### src/rtl/ice51_boot_loader.sv
// ice51_boot_loader: UART (8N1) boot loader for the ice51 core.
// The first MEM_SIZE received bytes are written sequentially into code memory
// from address 0 while the core is held in reset. After that the core is
// released and every further byte is forwarded as an rx_valid/rx_data pulse.
// Optional feature macro: ICE51_LOADER_CHECKSUM_EN. When it is defined, one
// extra byte after the image must equal the 8-bit modular sum of the image,
// otherwise o_err is set and loading restarts from address 0.
module ice51_boot_loader #(
  parameter int CLKS_PER_BIT = 104,
  parameter int MEM_SIZE     = 1024,
  parameter int ADDR_W       = 10
) (
  input  logic              i_clk,
  input  logic              i_nrst,
  input  logic              i_uart_rx,
  output logic              o_mem_we,
  output logic [ADDR_W-1:0] o_mem_addr,
  output logic [7:0]        o_mem_wdata,
  output logic              o_core_rst,
  output logic              o_done,
  output logic              o_err,
  output logic              o_rx_valid,
  output logic [7:0]        o_rx_data
);

  localparam int CNT_W = $clog2(CLKS_PER_BIT + 1);
  localparam logic [CNT_W-1:0]  C_HALF_LAST = CNT_W'(CLKS_PER_BIT / 2 - 1);
  localparam logic [CNT_W-1:0]  C_BIT_LAST  = CNT_W'(CLKS_PER_BIT - 1);
  // One extra count bit so MEM_SIZE == 2**ADDR_W never wraps.
  localparam logic [ADDR_W:0]   C_LAST_CNT  = (ADDR_W + 1)'(MEM_SIZE - 1);

  // ---------------------------------------------------------------- receiver
  typedef enum logic [1:0] {RX_IDLE, RX_START, RX_DATA, RX_STOP} rx_state_t;

  logic             r_rx_meta, r_rx_sync, r_rx_prev;
  rx_state_t        r_rx_state, w_rx_state_next;
  logic [CNT_W-1:0] r_clk_cnt, w_clk_cnt_next;
  logic [2:0]       r_bit_cnt, w_bit_cnt_next;
  logic [7:0]       r_shift, w_shift_next;
  logic             r_byte_valid, w_byte_valid_next;

  // Two-flop synchroniser plus one history flop for falling-edge detection.
  always_ff @(posedge i_clk or posedge i_nrst) begin
    if (i_nrst) begin
      r_rx_meta <= 1'b1;
      r_rx_sync <= 1'b1;
      r_rx_prev <= 1'b1;
    end else begin
      r_rx_meta <= i_uart_rx;
      r_rx_sync <= r_rx_meta;
      r_rx_prev <= r_rx_sync;
    end
  end

  // Receiver state and datapath registers.
  always_ff @(posedge i_clk or posedge i_nrst) begin
    if (i_nrst) begin
      r_rx_state   <= RX_IDLE;
      r_clk_cnt    <= '0;
      r_bit_cnt    <= '0;
      r_shift      <= '0;
      r_byte_valid <= 1'b0;
    end else begin
      r_rx_state   <= w_rx_state_next;
      r_clk_cnt    <= w_clk_cnt_next;
      r_bit_cnt    <= w_bit_cnt_next;
      r_shift      <= w_shift_next;
      r_byte_valid <= w_byte_valid_next;
    end
  end

  // Receiver next state: sample mid-bit, LSB first; the stop sample returns
  // straight to IDLE so a back-to-back start edge is not missed.
  always_comb begin
    w_rx_state_next   = r_rx_state;
    w_clk_cnt_next    = r_clk_cnt + 1'b1;
    w_bit_cnt_next    = r_bit_cnt;
    w_shift_next      = r_shift;
    w_byte_valid_next = 1'b0;
    case (r_rx_state)
      RX_IDLE: begin
        w_clk_cnt_next = '0;
        if (r_rx_prev && !r_rx_sync) begin
          w_rx_state_next = RX_START;
          w_bit_cnt_next  = '0;
        end
      end
      RX_START: begin
        if (r_clk_cnt == C_HALF_LAST) begin
          w_clk_cnt_next  = '0;
          // A line back high at mid start bit was only a glitch.
          w_rx_state_next = r_rx_sync ? RX_IDLE : RX_DATA;
        end
      end
      RX_DATA: begin
        if (r_clk_cnt == C_BIT_LAST) begin
          w_clk_cnt_next = '0;
          w_shift_next   = {r_rx_sync, r_shift[7:1]};
          w_bit_cnt_next = r_bit_cnt + 3'd1;
          if (r_bit_cnt == 3'd7) begin
            w_rx_state_next = RX_STOP;
          end
        end
      end
      RX_STOP: begin
        if (r_clk_cnt == C_BIT_LAST) begin
          w_clk_cnt_next    = '0;
          // Framing error (stop bit 0) drops the byte silently.
          w_byte_valid_next = r_rx_sync;
          w_rx_state_next   = RX_IDLE;
        end
      end
      default: begin
        w_rx_state_next = RX_IDLE;
      end
    endcase
  end

  // ------------------------------------------------------------------ loader
`ifdef ICE51_LOADER_CHECKSUM_EN
  typedef enum logic [1:0] {LD_LOAD, LD_CHECK, LD_RUN} ld_state_t;
`else
  typedef enum logic [1:0] {LD_LOAD, LD_RUN} ld_state_t;
`endif

  ld_state_t         r_ld_state, w_ld_state_next;
  logic [ADDR_W:0]   r_count, w_count_next;
  logic              r_mem_we, w_mem_we_next;
  logic [ADDR_W-1:0] r_mem_addr, w_mem_addr_next;
  logic [7:0]        r_mem_wdata, w_mem_wdata_next;
  logic              r_core_rst, w_core_rst_next;
  logic              r_done, w_done_next;
  logic              r_rx_valid, w_rx_valid_next;
  logic [7:0]        r_rx_data, w_rx_data_next;
`ifdef ICE51_LOADER_CHECKSUM_EN
  logic [7:0]        r_sum, w_sum_next;
  logic              r_err, w_err_next;
`endif

  // Loader state and registered outputs.
  always_ff @(posedge i_clk or posedge i_nrst) begin
    if (i_nrst) begin
      r_ld_state  <= LD_LOAD;
      r_count     <= '0;
      r_mem_we    <= 1'b0;
      r_mem_addr  <= '0;
      r_mem_wdata <= '0;
      r_core_rst  <= 1'b1;
      r_done      <= 1'b0;
      r_rx_valid  <= 1'b0;
      r_rx_data   <= '0;
`ifdef ICE51_LOADER_CHECKSUM_EN
      r_sum       <= '0;
      r_err       <= 1'b0;
`endif
    end else begin
      r_ld_state  <= w_ld_state_next;
      r_count     <= w_count_next;
      r_mem_we    <= w_mem_we_next;
      r_mem_addr  <= w_mem_addr_next;
      r_mem_wdata <= w_mem_wdata_next;
      r_core_rst  <= w_core_rst_next;
      r_done      <= w_done_next;
      r_rx_valid  <= w_rx_valid_next;
      r_rx_data   <= w_rx_data_next;
`ifdef ICE51_LOADER_CHECKSUM_EN
      r_sum       <= w_sum_next;
      r_err       <= w_err_next;
`endif
    end
  end

  // Loader next state: write image bytes, then (optionally) verify, then run.
  always_comb begin
    w_ld_state_next  = r_ld_state;
    w_count_next     = r_count;
    w_mem_we_next    = 1'b0;
    w_mem_addr_next  = r_mem_addr;
    w_mem_wdata_next = r_mem_wdata;
    w_core_rst_next  = r_core_rst;
    w_done_next      = r_done;
    w_rx_valid_next  = 1'b0;
    w_rx_data_next   = r_rx_data;
`ifdef ICE51_LOADER_CHECKSUM_EN
    w_sum_next       = r_sum;
    w_err_next       = r_err;
`endif
    case (r_ld_state)
      LD_LOAD: begin
        if (r_byte_valid) begin
          w_mem_we_next    = 1'b1;
          w_mem_addr_next  = r_count[ADDR_W-1:0];
          w_mem_wdata_next = r_shift;
          w_count_next     = r_count + 1'b1;
`ifdef ICE51_LOADER_CHECKSUM_EN
          w_sum_next       = r_sum + r_shift;
          if (r_count == C_LAST_CNT) begin
            w_ld_state_next = LD_CHECK;
          end
`else
          if (r_count == C_LAST_CNT) begin
            w_ld_state_next = LD_RUN;
          end
`endif
        end
      end
`ifdef ICE51_LOADER_CHECKSUM_EN
      LD_CHECK: begin
        if (r_byte_valid) begin
          if (r_shift == r_sum) begin
            // Release the core in the cycle right after the checksum byte.
            w_ld_state_next = LD_RUN;
            w_err_next      = 1'b0;
            w_core_rst_next = 1'b0;
            w_done_next     = 1'b1;
          end else begin
            w_ld_state_next = LD_LOAD;
            w_err_next      = 1'b1;
            w_count_next    = '0;
            w_sum_next      = '0;
          end
        end
      end
`endif
      LD_RUN: begin
        // Entered together with the last write strobe, so the core is
        // released one cycle after that strobe.
        w_core_rst_next = 1'b0;
        w_done_next     = 1'b1;
        if (r_byte_valid) begin
          w_rx_valid_next = 1'b1;
          w_rx_data_next  = r_shift;
        end
      end
      default: begin
        w_ld_state_next = LD_LOAD;
      end
    endcase
  end

  assign o_mem_we    = r_mem_we;
  assign o_mem_addr  = r_mem_addr;
  assign o_mem_wdata = r_mem_wdata;
  assign o_core_rst  = r_core_rst;
  assign o_done      = r_done;
  assign o_rx_valid  = r_rx_valid;
  assign o_rx_data   = r_rx_data;
`ifdef ICE51_LOADER_CHECKSUM_EN
  assign o_err       = r_err;
`else
  assign o_err       = 1'b0;
`endif

endmodule

### config.mk
export PLATFORM = asap7
export DESIGN_NAME = ice51_boot_loader
export DESIGN_NICKNAME = d
export VERILOG_FILES = /design/src/rtl/ice51_boot_loader.sv
export SDC_FILE = /design/constraint.sdc
export NUM_CORES = 1
export LEC_CHECK = 0
export BUFFER_PORTS_ARGS = -buffer_cell BUFx2_ASAP7_75t_R
export CORE_UTILIZATION = 35
export CORNER = BC
export DETAILED_ROUTE_END_ITERATION = 6
export GPL_TIMING_DRIVEN = 0
export SYNTH_ARGS = -nofsm -noshare
export SYNTH_HDL_FRONTEND = slang
export SYNTH_SLANG_ARGS = --single-unit
### constraint.sdc
# times in ps, capacitances in fF
create_clock -name i_clk -period 220 [get_ports i_clk]
set_input_delay 44 -clock i_clk [delete_from_list [all_inputs] [get_ports i_clk]]
set_output_delay 44 -clock i_clk [all_outputs]
set_load 2 [all_outputs]
### asap7_excerpts/config.mk
# Excerpt of asap7/config.mk
# A value set with ?= is a default, which the design's own settings replace.
export DONT_USE_CELLS          = *x1p*_ASAP7* *xp*_ASAP7*
export DONT_USE_CELLS          += SDF* ICG*
export IO_PLACER_H             ?= M4
export IO_PLACER_V             ?= M5
export PLACE_DENSITY ?= 0.60
export MIN_ROUTING_LAYER       ?= M2
export MIN_CLK_ROUTING_LAYER   ?= M4
export MAX_ROUTING_LAYER       ?= M7
### asap7_excerpts/tech.lef
# Excerpt of asap7/lef/asap7_tech_1x_201209.lef
LAYER M2
  TYPE ROUTING ;
  DIRECTION HORIZONTAL ;
  WIDTH 0.018 ;
  PITCH 0.045 0.036 ;
END M2
LAYER M3
  TYPE ROUTING ;
  DIRECTION VERTICAL ;
  PITCH 0.036 ;
  WIDTH 0.018 ;
END M3
LAYER M4
  TYPE ROUTING ;
  DIRECTION HORIZONTAL ;
  PITCH 0.048 ;
  WIDTH 0.024 ;
END M4
LAYER M5
  TYPE ROUTING ;
  DIRECTION VERTICAL ;
  PITCH 0.048 ;
  WIDTH 0.024 ;
END M5
LAYER M6
  TYPE ROUTING ;
  DIRECTION HORIZONTAL ;
  PITCH 0.064 ;
  WIDTH 0.032 ;
END M6
LAYER M7
  TYPE ROUTING ;
  DIRECTION VERTICAL ;
  PITCH 0.064 ;
  WIDTH 0.032 ;
  TYPE ROUTING ;
  DIRECTION VERTICAL ;
END M7
# Excerpt of asap7/lef/asap7sc7p5t_28_R_1x_220121a.lef
SITE asap7sc7p5t
  CLASS CORE ;
  SIZE 0.054 BY 0.270 ;
END asap7sc7p5t
### asap7_excerpts/setRC.tcl
# Excerpt of asap7/setRC.tcl
# kohm/um and fF/um, for estimates until the routed wires are extracted.
set_layer_rc -layer M2 -resistance 4.62311E-02 -capacitance 1.84542E-01
set_layer_rc -layer M3 -resistance 3.63251E-02 -capacitance 1.53955E-01
set_layer_rc -layer M4 -resistance 2.03083E-02 -capacitance 1.89434E-01
set_layer_rc -layer M5 -resistance 1.93005E-02 -capacitance 1.71593E-01
set_layer_rc -layer M6 -resistance 1.18619E-02 -capacitance 1.76146E-01
set_layer_rc -layer M7 -resistance 1.25311E-02 -capacitance 1.47030E-01
set_wire_rc -signal -resistance 3.23151E-02 -capacitance 1.73323E-01
set_wire_rc -clock -resistance 5.13971E-02 -capacitance 1.44549E-01
### asap7_excerpts/cells.lib
/* Excerpt of the cell library that the flow read, with its values unchanged. It holds, for a
   selection of cell families, the type with the most instances after synthesis (run 1). Some cells
   of the worst setup path after layout (run 1) are included. Delay tables are given for some arcs
   of that path, cut to the rows and columns near its slews and loads. Further tables are examples,
   with their first few index points only. All files have the units and conditions of the first.
   Other cells, attributes and tables are omitted. */
/* asap7/lib/NLDM/asap7sc7p5t_INVBUF_RVT_FF_nldm_220122.lib.gz */
library (asap7sc7p5t_INVBUF_RVT_FF_nldm_211120) {
  delay_model : table_lookup;
  capacitive_load_unit (1,ff);
  leakage_power_unit : "1pW";
  time_unit : "1ps";
  voltage_unit : "1V";
  nom_temperature : 0;
  nom_voltage : 0.77;
  operating_conditions (PVT_0P77V_0C) {
    process : 1;
    temperature : 0;
    voltage : 0.77;
  }
  lu_table_template (delay_template_7x7_x1) {
    variable_1 : input_net_transition;
    variable_2 : total_output_net_capacitance;
  }
  cell (BUFx2_ASAP7_75t_R) {
    area : 0.0729;
    pin (Y) {
      direction : output;
      function : "A";
      timing () {
        related_pin : "A";
        timing_sense : positive_unate;
        timing_type : combinational;
        cell_fall (delay_template_7x7_x1) {
          index_1 ("10, 20");
          index_2 ("2.88, 5.76, 11.52");
          values ( \
            "17.2451, 21.0313, 27.9712", \
            "20.3794, 24.1683, 31.066" \
          );
        }
      }
    }
    pin (A) {
      direction : input;
      capacitance : 0.577042;
      rise_capacitance : 0.577042;
      fall_capacitance : 0.576706;
    }
  }
  cell (INVx1_ASAP7_75t_R) {
    area : 0.04374;
    leakage_power () {
      value : 32.6162;
    }
    pin (Y) {
      direction : output;
      function : "!A";
      timing () {
        related_pin : "A";
        timing_sense : negative_unate;
        timing_type : combinational;
        cell_fall (delay_template_7x7_x1) {
          index_1 ("20, 40, 80, 160");
          index_2 ("2.88, 5.76, 11.52");
          values ( \
            "14.3589, 21.2492, 34.4354", \
            "18.6943, 27.2499, 40.9069", \
            "24.021, 35.6269, 53.035", \
            "30.6629, 45.8437, 69.4384" \
          );
        }
      }
    }
    pin (A) {
      direction : input;
      capacitance : 0.683716;
      rise_capacitance : 0.683678;
      fall_capacitance : 0.683716;
    }
  }
}
/* asap7/lib/NLDM/asap7sc7p5t_OA_RVT_FF_nldm_211120.lib.gz */
library (asap7sc7p5t_OA_RVT_FF_nldm_211120) {
  cell (OA21x2_ASAP7_75t_R) {
    area : 0.10206;
    leakage_power () {
      value : 118.393;
    }
    pin (Y) {
      direction : output;
      function : "(A1 * B) + (A2 * B)";
    }
    pin (A1) {
      direction : input;
      capacitance : 0.618357;
      rise_capacitance : 0.61012;
      fall_capacitance : 0.618357;
    }
    pin (A2) {
      direction : input;
      capacitance : 0.64849;
      rise_capacitance : 0.64849;
      fall_capacitance : 0.648421;
    }
    pin (B) {
      direction : input;
      capacitance : 0.636321;
      rise_capacitance : 0.636321;
      fall_capacitance : 0.629252;
    }
  }
}
/* asap7/lib/NLDM/asap7sc7p5t_SIMPLE_RVT_FF_nldm_211120.lib.gz */
library (asap7sc7p5t_SIMPLE_RVT_FF_nldm_250407) {
  lu_table_template (delay_template_7x7) {
    variable_1 : input_net_transition;
    variable_2 : total_output_net_capacitance;
  }
  cell (NAND2x1_ASAP7_75t_R) {
    area : 0.08748;
    cell_leakage_power : 73.0228;
    leakage_power () {
      value : 73.0228;
    }
    pin (Y) {
      direction : output;
      function : "(!A) + (!B)";
    }
    pin (A) {
      direction : input;
      capacitance : 1.07898;
      rise_capacitance : 1.07898;
      fall_capacitance : 1.04531;
    }
    pin (B) {
      direction : input;
      capacitance : 1.08055;
      rise_capacitance : 1.07894;
      fall_capacitance : 1.08055;
    }
  }
  cell (OR5x1_ASAP7_75t_R) {
    area : 0.11664;
    pin (Y) {
      direction : output;
      function : "(A) + (B) + (C) + (D) + (E)";
      timing () {
        related_pin : "E";
        timing_sense : positive_unate;
        timing_type : combinational;
        cell_fall (delay_template_7x7) {
          index_1 ("5, 10, 20, 40");
          index_2 ("0.72, 1.44, 2.88");
          values ( \
            "31.5083, 34.6834, 39.835", \
            "32.3439, 35.5111, 40.6736", \
            "33.7983, 36.968, 42.1233", \
            "36.176, 39.3605, 44.5211" \
          );
        }
      }
    }
    pin (A) {
      direction : input;
      capacitance : 0.56734;
      rise_capacitance : 0.56734;
      fall_capacitance : 0.565436;
    }
    pin (B) {
      direction : input;
      capacitance : 0.522478;
      rise_capacitance : 0.511084;
      fall_capacitance : 0.522478;
    }
    pin (C) {
      direction : input;
      capacitance : 0.520474;
      rise_capacitance : 0.508527;
      fall_capacitance : 0.520474;
    }
    pin (D) {
      direction : input;
      capacitance : 0.52088;
      rise_capacitance : 0.508005;
      fall_capacitance : 0.52088;
    }
    pin (E) {
      direction : input;
      capacitance : 0.561649;
      rise_capacitance : 0.547954;
      fall_capacitance : 0.561649;
    }
  }
}
/* asap7/lib/NLDM/asap7sc7p5t_SEQ_RVT_FF_nldm_220123.lib */
library (asap7sc7p5t_SEQ_RVT_FF_nldm_220123) {
  lu_table_template (delay_template_7x7) {
    variable_1 : input_net_transition;
    variable_2 : total_output_net_capacitance;
  }
  power_lut_template (passive_power_template_7x1) {
    variable_1 : input_transition_time;
  }
  cell (DFFASRHQNx1_ASAP7_75t_R) {
    area : 0.37908;
    leakage_power () {
      value : 190.671;
    }
    pin (QN) {
      direction : output;
      function : "IQN";
      timing () {
        related_pin : "CLK";
        timing_sense : non_unate;
        timing_type : rising_edge;
        cell_rise (delay_template_7x7) {
          index_1 ("10, 20");
          index_2 ("2.88, 5.76, 11.52");
          values ( \
            "47.8334, 57.5094, 74.0094", \
            "50.5411, 60.2201, 76.7139" \
          );
        }
      }
    }
    pin (CLK) {
      direction : input;
      capacitance : 0.503152;
      rise_capacitance : 0.503152;
      fall_capacitance : 0.502958;
      internal_power () {
        when : "(!D * !RESETN * !SETN * !QN)";
        rise_power (passive_power_template_7x1) {
          index_1 ("5, 10, 20");
          values ( \
            "0.3345, 0.32966, 0.324972" \
          );
        }
      }
    }
    pin (D) {
      direction : input;
      capacitance : 0.623429;
      rise_capacitance : 0.623429;
      fall_capacitance : 0.620511;
    }
    pin (RESETN) {
      direction : input;
      capacitance : 0.802909;
      rise_capacitance : 0.802909;
      fall_capacitance : 0.800303;
    }
    pin (SETN) {
      direction : input;
      capacitance : 1.16446;
      rise_capacitance : 1.16211;
      fall_capacitance : 1.16446;
    }
    ff (IQN,IQNN) {
      clear : "!SETN";
      clocked_on : "CLK";
      next_state : "!D";
      preset : "!RESETN";
    }
  }
}
# == Cells and area after synthesis (run 1), for the excerpt's cell types ==
# synth_cell_usage
lib_cell,n,area_um2
DFFASRHQNx1,66,25.019
INVx1,47,2.056
OA21x2,35,3.572
NAND2x1,32,2.799
BUFx2,11,0.802
OR5x1,3,0.350
types not in the excerpt (23),81,9.069
all cells,275,43.667

# == Slew, load and delay along the final worst setup path (run 1) ==
# Loads are pin plus wire capacitance. Wire resistance can move a delay away from a plain table lookup.
# layout_path_start
kind,reg-to-reg
launch_clk_at_ps,45.7
# layout_path_arcs
lib_cell,pins,edges,wire_delay_in_ps,input_slew_ps,load_cap_fF,arc_delay_ps
DFFASRHQNx1,CLK -> QN,rise -> rise,0.0,15.2,5.86,58.9
INVx1,A -> Y,rise -> fall,0.3,45.3,3.20,20.3
OR5x1,A -> Y,fall -> fall,0.2,26.2,0.72,29.9
BUFx2,A -> Y,fall -> fall,0.1,11.5,6.05,21.1
OR5x1,E -> Y,fall -> fall,0.8,19.6,1.22,35.9
XOR2x2,B -> Y,fall -> rise,0.1,14.4,0.68,25.3
# layout_path_end
arrival_ps,238.4
t_required_ps,252.7
slack_ps,14.3

==> impl_results.md, run 1 <==
* Status: complete, no violations
* Pwr per Cell Area at 14,400 nW/µm²
* Count of cell types in the netlist at 29
* Final min period at 206 ps
* # resized after CTS at 0
* Mean Syn Cell Area at 0.159 µm²
* Max-cap viol count at 0
* Clock transition at path regs at 15 ps
* Die Wd at 13.2 µm
* Vias per std cell at 5.67
* Final Power at 0.000763 W
* Slew HR at 0.283
* Worst Path Required at 253 ps
* Starting Density at 0.355
* Antenna cells at 0
* Core area at 123 µm²
* Fin nets at 387
* Setup crit start kind: register
* Grt ovf at 0
* Gate Count Post-Synth at 275
* CTS tree: built
* Synth area leader: DFFASRHQNx1
* Htree depth at 3
* Area Growth Syn to Fin at 21.4%
* Largest net degree at the start of global routing at 67
* Unrepaired setup endpoints after global routing: false
* Adder-cell share of the synthesized area at 0
* Leading post-synthesis cells by cell area: DFFASRHQNx1 57%, OA21x2 8.2%, NAND2x1 6.4%, INVx1 4.7%, XOR2x2 3.3%
* Post-synthesis simple-gate area fraction at 0.161
* Io pins at 34
* Router iterations before antenna repair at 2
* Final routed DRC violation total at 0
* Fraction of layout cells with a size suffix above 1 at 0.321
* Latest clock arrival within the worst-skew pair at 46 ps
* Worst r2r src: r_ld_state[0]
* Die area at 173 µm²
* Yosys warns at 1
* ANT nets after route at 0
* Setup violators final at 0
* Vias in the first global route at 2,546
* Clock sinks at 66
* CP Capture Type: register
* Inserted Clock Buffers at 9
* Arrival time at the worst endpoint at 238 ps
* Fmax at 4.86 GHz
* Fin. max-slew vios at 0
* Overall Global Routing Usage at 0.0519
* Worst slew pin tran at 229 ps
* Detailed Place HPWL at 482 µm
* Critical path origin: r_ld_state[0]
* RePlAce Congestion at 0.512
* PortBufs at 32
* Largest family of logic cells by synthesized area: simple AND/OR/NAND/NOR gates
* Total number of vias at 2,669
* Register bit total from synthesis at 66
* Highest net fanout along the worst path at 7
* Worst Clk Skew at 2.63 ps
* WL per Instance at 1.46 µm
* Leakage power at 26.2 nW
* DR iter-0 viols at 98
* Num rows at 41
* Clk buf depth at 2
* Sequential fraction of the synthesis area at 0.573
* Final worst path period share at 0.935
* CTS Root Cell: BUFx4
* Final WL at 689 µm
* Complex-gate fraction of the synthesized area at 0.142
* Setup TNS at 0 ps
* Final Hold Viols at 0
* Min-delay src: i_uart_rx
* Peak supply drop at 5.42 mV
* Global-route wire length before repair at 1170 µm
* Die H at 13.2 µm
* CP Class: reg -> reg
* Cell Area, Synth at 43.7 µm²
* Xor-xnor portion of the synthesized cell area at 0.0444
* HP Class: in -> reg
* Yosys top cell area share at 0.573
[worst paths after layout]
kind                              end  slack (ps)  cells past startpoint
max                        r_count[8]          14                      5
min                         r_rx_meta           8                      2
max reg2reg                r_count[8]          14                      5
min reg2reg                 r_rx_sync          29                      1
max in group asynchronous   r_rx_prev         100                      2
min in group asynchronous  r_count[5]          40                      2
[kinds of logic after synthesis]
| family | after synthesis |
|---|---|
| flops | 66 |
| simple gates | 76 |
| buf+inv | 62 |
| compound gates | 57 |
| other cells | 2 |
| xor+xnor | 12 |
[placed cells by master (no fill, tap or decap), types with 7 or more instances in the layout]
| cell | count |
|---|---|
| AOI21x1 | 8 |
| BUFx2 | 48 |
| BUFx4 | 9 |
| OA21x2 | 35 |
| OR3x1 | 9 |
| OR4x1 | 7 |
| NAND2x1 | 32 |
| OAI21x1 | 7 |
| INVx1 | 46 |
| XOR2x2 | 9 |
| TIEHIx1 | 66 |
| DFFASRHQNx1 | 66 |
[state kept, by name (all words and copies together), names as in the netlist, 2 cells and up]
signal,flops
o_mem_addr,10
r_shift,8
o_mem_wdata,8
r_bit_cnt,3
r_count,11
o_rx_data,8
r_rx_state,2
r_clk_cnt,7
[power breakdown]
| part | switching [W] | total [W] | internal, W |
|---|---|---|---|
| clock network | 0.000154 | 0.000327 | 0.000174 |
| registers | 0.0000171 | 0.000302 | 0.000285 |
| logic | 0.0000818 | 0.000134 | 0.0000523 |
[critical path, cell delays in order, from the launching register on]
cell and delay (ps):
DFFASRHQNx1 59, INVx1 20, OR5x1 30, BUFx2 21
OR5x1 36, XOR2x2 25
[metrics by stage]
step	utilization	worst slack [ps]	std cells	hold WS (ps)	cell area (µm²)
floorplan	-	25.8	340	30.8	46.5
global placement	0.416	17.2	454	31.0	51.2
detailed placement	0.416	16.8	454	31.2	51.2
CTS	0.431	13.8	471	6.85	53.0
global route	0.431	6.24	471	5.70	53.0
finish	0.431	14.3	471	7.78	53.0
[cells in the mapped netlist]
cell type    count
AND2x2           5
AND3x1           6
AND4x1           2
AND5x1           2
AO211x2          1
AO21x1           3
AO221x1          1
AOI21x1          8
BUFx2           11
BUFx3            1
BUFx6f           3
DFFASRHQNx1     66
INVx1           47
NAND2x1         32
NAND3x1          1
NOR2x1           3
OA211x2          2
OA21x2          35
OAI21x1          7
OR2x2            5
OR3x1            9
OR4x1            7
OR5x1            3
OR5x2            1
TIEHIx1          1
TIELOx1          1
XNOR2x1          1
XNOR2x2          2
XOR2x2           9
[layout make-up]
| cell class | instances | area (µm²) |
|---|---|---|
| Buffer | 15 | 1.33 |
| Clock buffer | 15 | 1.62 |
| Clock inverter | 1 | 0.0875 |
| Fill cell | 630 | 70.1 |
| Inverter | 47 | 2.07 |
| Multi-Input combinational cell | 145 | 15.2 |
| Sequential cell | 66 | 25.0 |
| Tap cell | 82 | 2.39 |
| Tie cell | 67 | 2.93 |
| Timing Repair Buffer | 33 | 2.41 |
[layer usage]
layer  wire length (µm)  share of wire  global-route usage  vias to the layer above
M1                    -              -                   -                     1028
M2                  293           0.43               0.119                     1520
M3                  333           0.48              0.0980                       98
M4                   34          0.049              0.0145                       20
M5                   25          0.036              0.0254                        3
M6                    3         0.0044                   0                        0
M7                    0              0                   0                        -
[what timing repair did]
item	4_1_cts	5_1_grt
hold buffers	1	0
hold endpoints to repair	1	0
setup buffers	0	0
No activity file was read; power rests on OpenSTA's default activity.
==> run 2: changes to the inputs <==
Settings changed: ABC_AREA set to 1, CORE_UTILIZATION 35 to 44, PLACE_DENSITY set to 0.66.
==> run 2 against run 1 <==
Count of clock-buffer cells in the layout is 1 lower; cell area grew 4.2%; hold slack got worse by 2.5 ps; synthesized cell count rose by 12%; highest routed layer is now M5.
==> impl_results.md, run 2 <==
* Pre-CTS setup slack at 36.2 ps
* Synth area leader: DFFASRHQNx1
* Clock sinks at 66
* Peak supply drop at 4.75 mV
* Fill count at 544
* Worst Clk Skew at 4.30 ps
* Cells on worst reg2reg path at 6
* Sw frac at 0.390
* HP Class: in -> reg
* RePlAce Congestion at 0.506
* Sequential fraction of the synthesis area at 0.543
* Unrepaired setup endpoints after global routing: false
* Yosys warns at 1
* ANT nets after route at 0
* Io pins at 34
* Die area at 150 µm²
* M2 wire length at 293 µm
* Grt ovf at 0
* Pwr per Cell Area at 16,100 nW/µm²
* Highest net fanout along the worst path at 10
* Fmax at 5.31 GHz
* Worst slew pin tran at 237 ps
* Area Growth Syn to Fin at 20.0%
* Min-delay src: i_uart_rx
* Most frequent cells in the layout: 66 x DFFASRHQNx1, 66 x TIEHIx1, 59 x INVx1, 53 x NOR2x1, 47 x BUFx2
* Leading post-synthesis cells by cell area: DFFASRHQNx1 54%, NOR2x1 10%, AO21x1 5.7%, INVx1 5.7%, NAND2x1 3.8%
* Register bit total from synthesis at 66
* Final WL at 698 µm
* Arrival time at the worst endpoint at 221 ps
* Fin. max-slew vios at 0
* M4 wire len at 43 µm
* Htree depth at 3
* Sequential power share at 0.363
* CTS Root Cell: BUFx2
* Final routed DRC violation total at 0
* CP Class: reg -> reg
* Final worst path period share at 0.856
* Mean Syn Cell Area at 0.149 µm²
* Final min period at 188 ps
* Overall Global Routing Usage at 0.0620
* Vias per std cell at 5.62
* Status: complete, no violations
* Antenna cells at 0
* Largest register FFs at 11
* Latest clock arrival within the worst-skew pair at 46 ps
* M3 WL at 339 µm
* Fin nets at 421
* Clk buf depth at 2
* Top post-synthesis cells by count: 66 x DFFASRHQNx1, 60 x INVx1, 53 x NOR2x1, 30 x AO21x1, 20 x NAND2x1
* Biggest register: r_count
* Detailed Place HPWL at 504 µm
* Area occupied by multi-input gates at 17.4 µm²
* Clock transition at path regs at 25 ps
* Global-route wire length before repair at 1200 µm
* Total number of vias at 2,793
* NetSw at 0.000348 W
* Setup crit start kind: register
* Fraction of layout cells with a size suffix above 1 at 0.232
* FF-to-FF End: r_shift[2]
* DR iter-0 viols at 77
* Worst r2r src: r_clk_cnt[6]
* Hold Path Stages at 2
* Max-cap viol count at 0
* Largest net degree at the start of global routing at 67
* PortBufs at 32
* Register area at 25.0 µm²
* Total internal power at 0.000544 W
* WL per Instance at 1.40 µm
* Most frequent cell after synthesis: DFFASRHQNx1
* Combinational Power Share at 0.255
* Setup violators final at 0
* Yosys top cell area share at 0.543
* Most used DFF post-synth: DFFASRHQNx1
* Clock network fraction of total power at 0.382
* Setup TNS at 0 ps
* Num rows at 37
* Count of cell types in the netlist at 30
* Starting Density at 0.454
* Inserted Clock Buffers at 9
* Worst Path Required at 253 ps
* Final Hold Viols at 0
* CP Capture Type: register
* Slew HR at 0.260
* Asr flop ratio synth at 1.00
* Worst Hold Path EP: r_rx_meta
* Die H at 12.2 µm
* Fin worst setup slack at 31.7 ps
* Router iterations before antenna repair at 3
* Vias in the first global route at 2,604
* CTS tree: built
* Core area at 101 µm²
* Post-CTS setup buffer count at 0
* Gate Count Post-Synth at 309
* Cell Area, Synth at 46.0 µm²
* Final core utilization at 0.545
* R2R setup slack at 32 ps
* Leakage power at 24.5 nW
* Die Wd at 12.2 µm
-- run 2: changes by cell type after synthesis, sizes merged, moves of 6 or more --
cell	previous run	this run
OA21	35	8
NOR2	3	58
INV	47	64
BUF	15	7
NAND2	32	22
OR3	9	0
AO21	3	36
OR4	7	1
-- run 2: worst max path at each step --
| stage | start | end | slack [ps] |
|---|---|---|---|
| 6_report | r_clk_cnt[6] | r_shift[2] | 32 |
| 3_3_place_gp | r_rx_state[1] | r_rx_state[0] | 38 |
| 3_5_place_dp | r_clk_cnt[6] | r_shift[2] | 36 |
| 5_1_grt | r_clk_cnt[6] | r_shift[2] | 27 |
| 4_1_cts | r_clk_cnt[6] | r_shift[2] | 33 |
| 2_1_floorplan | r_rx_state[1] | r_rx_state[0] | 48 |
-- run 2: through the flow --
stage | cell area (µm²) | hold WS [ps] | total power [W] | cells
global route | 55.2 | 0.485 | 0.000927 | 497
detailed placement | 53.4 | 31.7 | 0.000561 | 480
floorplan | 48.9 | 30.8 | 0.000540 | 374
CTS | 55.2 | 3.87 | 0.000898 | 497
finish | 55.2 | 5.25 | 0.000892 | 497
global placement | 53.4 | 31.1 | 0.000558 | 480
-- run 2: cell type report --
class                   instances  area share
flip-flops and latches         66       0.453
well taps                      74      0.0391
tie cells                      67      0.0530
inverters                      64      0.0528
clock buffers                  14      0.0290
plain buffers                   7      0.0121
repair buffers                 33      0.0435
clock inverters                 2     0.00317
multi-input cells             170       0.314
-- run 2: power by group through the flow --
stage	registers [W]	logic, W	clock network (W)
CTS	0.000324	0.000229	0.000346
detailed placement	0.000333	0.000228	0
global placement	0.000333	0.000226	0
global route	0.000325	0.000241	0.000361
finish	0.000323	0.000228	0.000341
floorplan	0.000330	0.000210	0
-- run 2: timing repair --
action / in CTS / in global routing
resized for setup: 0 / 0
hold buffers: 1 / 0
endpoints found under the hold margin: 1 / 0
-- run 2: critical path: stages (launching register included) --
cell and delay (ps):
DFFASRHQNx1 56, INVx1 25, NAND3x2 18, NOR2x2 15, NAND2x2 21, BUFx6f 21, AO21x2 17
-- run 2: metal layers --
layer	GRT usage	vias up	part of all wire
M7	0	-	0
M6	0	0	0
M5	0.0224	0	0.032
M4	0.0203	24	0.062
M3	0.121	107	0.49
M2	0.141	1575	0.42
M1	-	1087	-
-- run 2: kinds of logic (layout without fill, tap and decap cells) --
| group | Yosys count | count (layout) | synth area share |
|---|---|---|---|
| xor gates and xnor gates | 9 | 9 | 0.0313 |
| and+or+nand+nor | 100 | 100 | 0.214 |
| other | 2 | 67 | 0.00190 |
| buffers and inverters | 71 | 120 | 0.0776 |
| DFF | 66 | 66 | 0.543 |
| AOI/OAI and AO/OA | 61 | 61 | 0.132 |
==> run 3: changes to the inputs <==
Settings changed: PLACE_DENSITY 0.66 to not set, TNS_END_PERCENT set to 30.
Clock period 220 ps to 230 ps, I/O delays scaled along.
==> run 3 against run 2 <==
Critical path depth stayed put; critical endpoint is now r_shift[3]; flip-flop and latch count is the same; combinational power decreased by 4%; core utilization increased by 0.057 points; register-to-register slack better by 12 ps; routed wire length is 2.6% lower; non-clock buffer count rose by 1; sequential share of layout area is essentially flat; count of clock-buffer cells in the layout is the same; total power fell by 8.4%.
==> impl_results.md, run 3 (same netlist as run 2, synthesis figures left out) <==
* Status: complete, no violations
* Most frequent cells in the layout: 66 x DFFASRHQNx1, 66 x TIEHIx1, 59 x INVx1, 53 x NOR2x1, 48 x BUFx2
* Global-route wire length before repair at 1180 µm
* Clk buf depth at 2
* R2R setup slack at 43 ps
* M3 WL at 329 µm
* Detailed Place HPWL at 503 µm
* Overall Global Routing Usage at 0.0608
* Delay-heaviest family, CP: flip-flops
* Setup violators final at 0
* Largest register FFs at 11
* Largest net degree at the start of global routing at 36
* Pwr per Cell Area at 14,800 nW/µm²
* Slew HR at 0.617
* Vias in the first global route at 2,660
* Leakage power at 24.6 nW
* Fin nets at 422
* Clock sinks at 66
* Final worst path period share at 0.811
* Peak supply drop at 4.48 mV
* Antenna cells at 0
* # resized after CTS at 0
* Biggest register: r_count
* PortBufs at 32
* HP Class: in -> reg
* Core area at 101 µm²
* Fraction of layout cells with a size suffix above 1 at 0.232
* Htree depth at 3
* Arrival time at the worst endpoint at 218 ps
* CP Class: reg -> reg
* Clock transition at path regs at 23 ps
* Min-delay src: i_uart_rx
* Slowest stage cell, crit path: DFFASRHQNx1
* M4 wire len at 41 µm
* Fmax at 5.36 GHz
* Area occupied by multi-input gates at 17.4 µm²
* Highest net fanout along the worst path at 10
* FF-to-FF End: r_shift[3]
* Latest clock arrival within the worst-skew pair at 46 ps
* Starting Density at 0.454
* Worst path cell trace: INVx1 -> NAND3x2 -> NOR2x2 -> NAND2x2 -> BUFx6f -> AO21x2
* Final core utilization at 0.545
* Io pins at 34
* Grt ovf at 0
* CTS Root Cell: BUFx2
* Worst r2r src: r_clk_cnt[6]
* Total number of vias at 2,730
* CTS tree: built
* Setup crit start kind: register
* Die area at 150 µm²
* Final Hold Viols at 0
* Area Growth Syn to Fin at 20.1%
* Final routed DRC violation total at 0
* ANT nets after route at 0
* Num rows at 37
* Setup TNS at 0 ps
* Worst Clk Skew at 4.32 ps
* Unrepaired setup endpoints after global routing: false
* Worst slew pin tran at 122 ps
* Register area at 25.0 µm²
* Non-Filler Instances at 497
* CP bufs+invs at 2
* Die H at 12.2 µm
* Worst Hold Margin at 9.33 ps
* Worst path max stage delay at 55 ps
* Vias per std cell at 5.49
* M2 wire length at 286 µm
* Cells on worst reg2reg path at 6
* Final WL at 680 µm
* Max-cap viol count at 0
* Worst Hold Path EP: r_rx_meta
* Final Power at 0.000817 W
* Fill count at 554
* Worst Path Required at 261 ps
* Die Wd at 12.2 µm
* Cells after DPL at 481
* Hold Path Stages at 2
* WL per Instance at 1.37 µm
* RePlAce Congestion at 0.519
* DR iter-0 viols at 34
* Router iterations before antenna repair at 3
* Fin. max-slew vios at 0
* CP Capture Type: register
* Final min period at 187 ps
* Inserted Clock Buffers at 9
## run 3: worst max path at each step
stage,cells past startpoint,from,endpoint
after floorplan,1,i_nrst,o_core_rst
after detailed placement,6,r_clk_cnt[6],r_shift[1]
after global routing,6,r_clk_cnt[0],r_shift[3]
after global placement,2,i_nrst,r_rx_prev
after CTS,6,r_clk_cnt[6],r_shift[3]
final,6,r_clk_cnt[6],r_shift[3]
## run 3: layout make-up
cell class | instances | share of cell area
flip-flops and latches | 66 | 0.452
well taps | 74 | 0.0390
plain buffers | 7 | 0.0121
clock buffers | 14 | 0.0261
tie cells | 67 | 0.0530
clock inverters | 1 | 0.00132
inverters | 64 | 0.0527
repair buffers | 34 | 0.0493
multi-input cells | 170 | 0.314
## run 3: metal layers
layer | GRT usage | up-vias | share of wire
M2 | 0.141 | 1526 | 0.42
M7 | 0 | - | 0
M3 | 0.117 | 90 | 0.48
M1 | - | 1088 | -
M6 | 0 | 0 | 0
M5 | 0.0216 | 0 | 0.032
M4 | 0.0203 | 26 | 0.060
## run 3: timing repair
item	4_1_cts	5_1_grt
hold buffers	1	0
setup buffers	0	0
hold endpoints to repair	1	0
## run 3: where the power goes
group	total, W	internal [W]	switching, W
sequential	0.000309	0.000278	0.0000311
clock	0.000288	0.000143	0.000146
combinational	0.000219	0.0000737	0.000146
## run 3: stage by stage
step / area [µm²] / setup slack (ps)
after detailed placement: 53.7 / 47.8
after CTS: 55.3 / 43.1
final: 55.3 / 43.5
after floorplan: 48.9 / 6.34
after global placement: 53.4 / -53.6
after global routing: 55.3 / 39.1
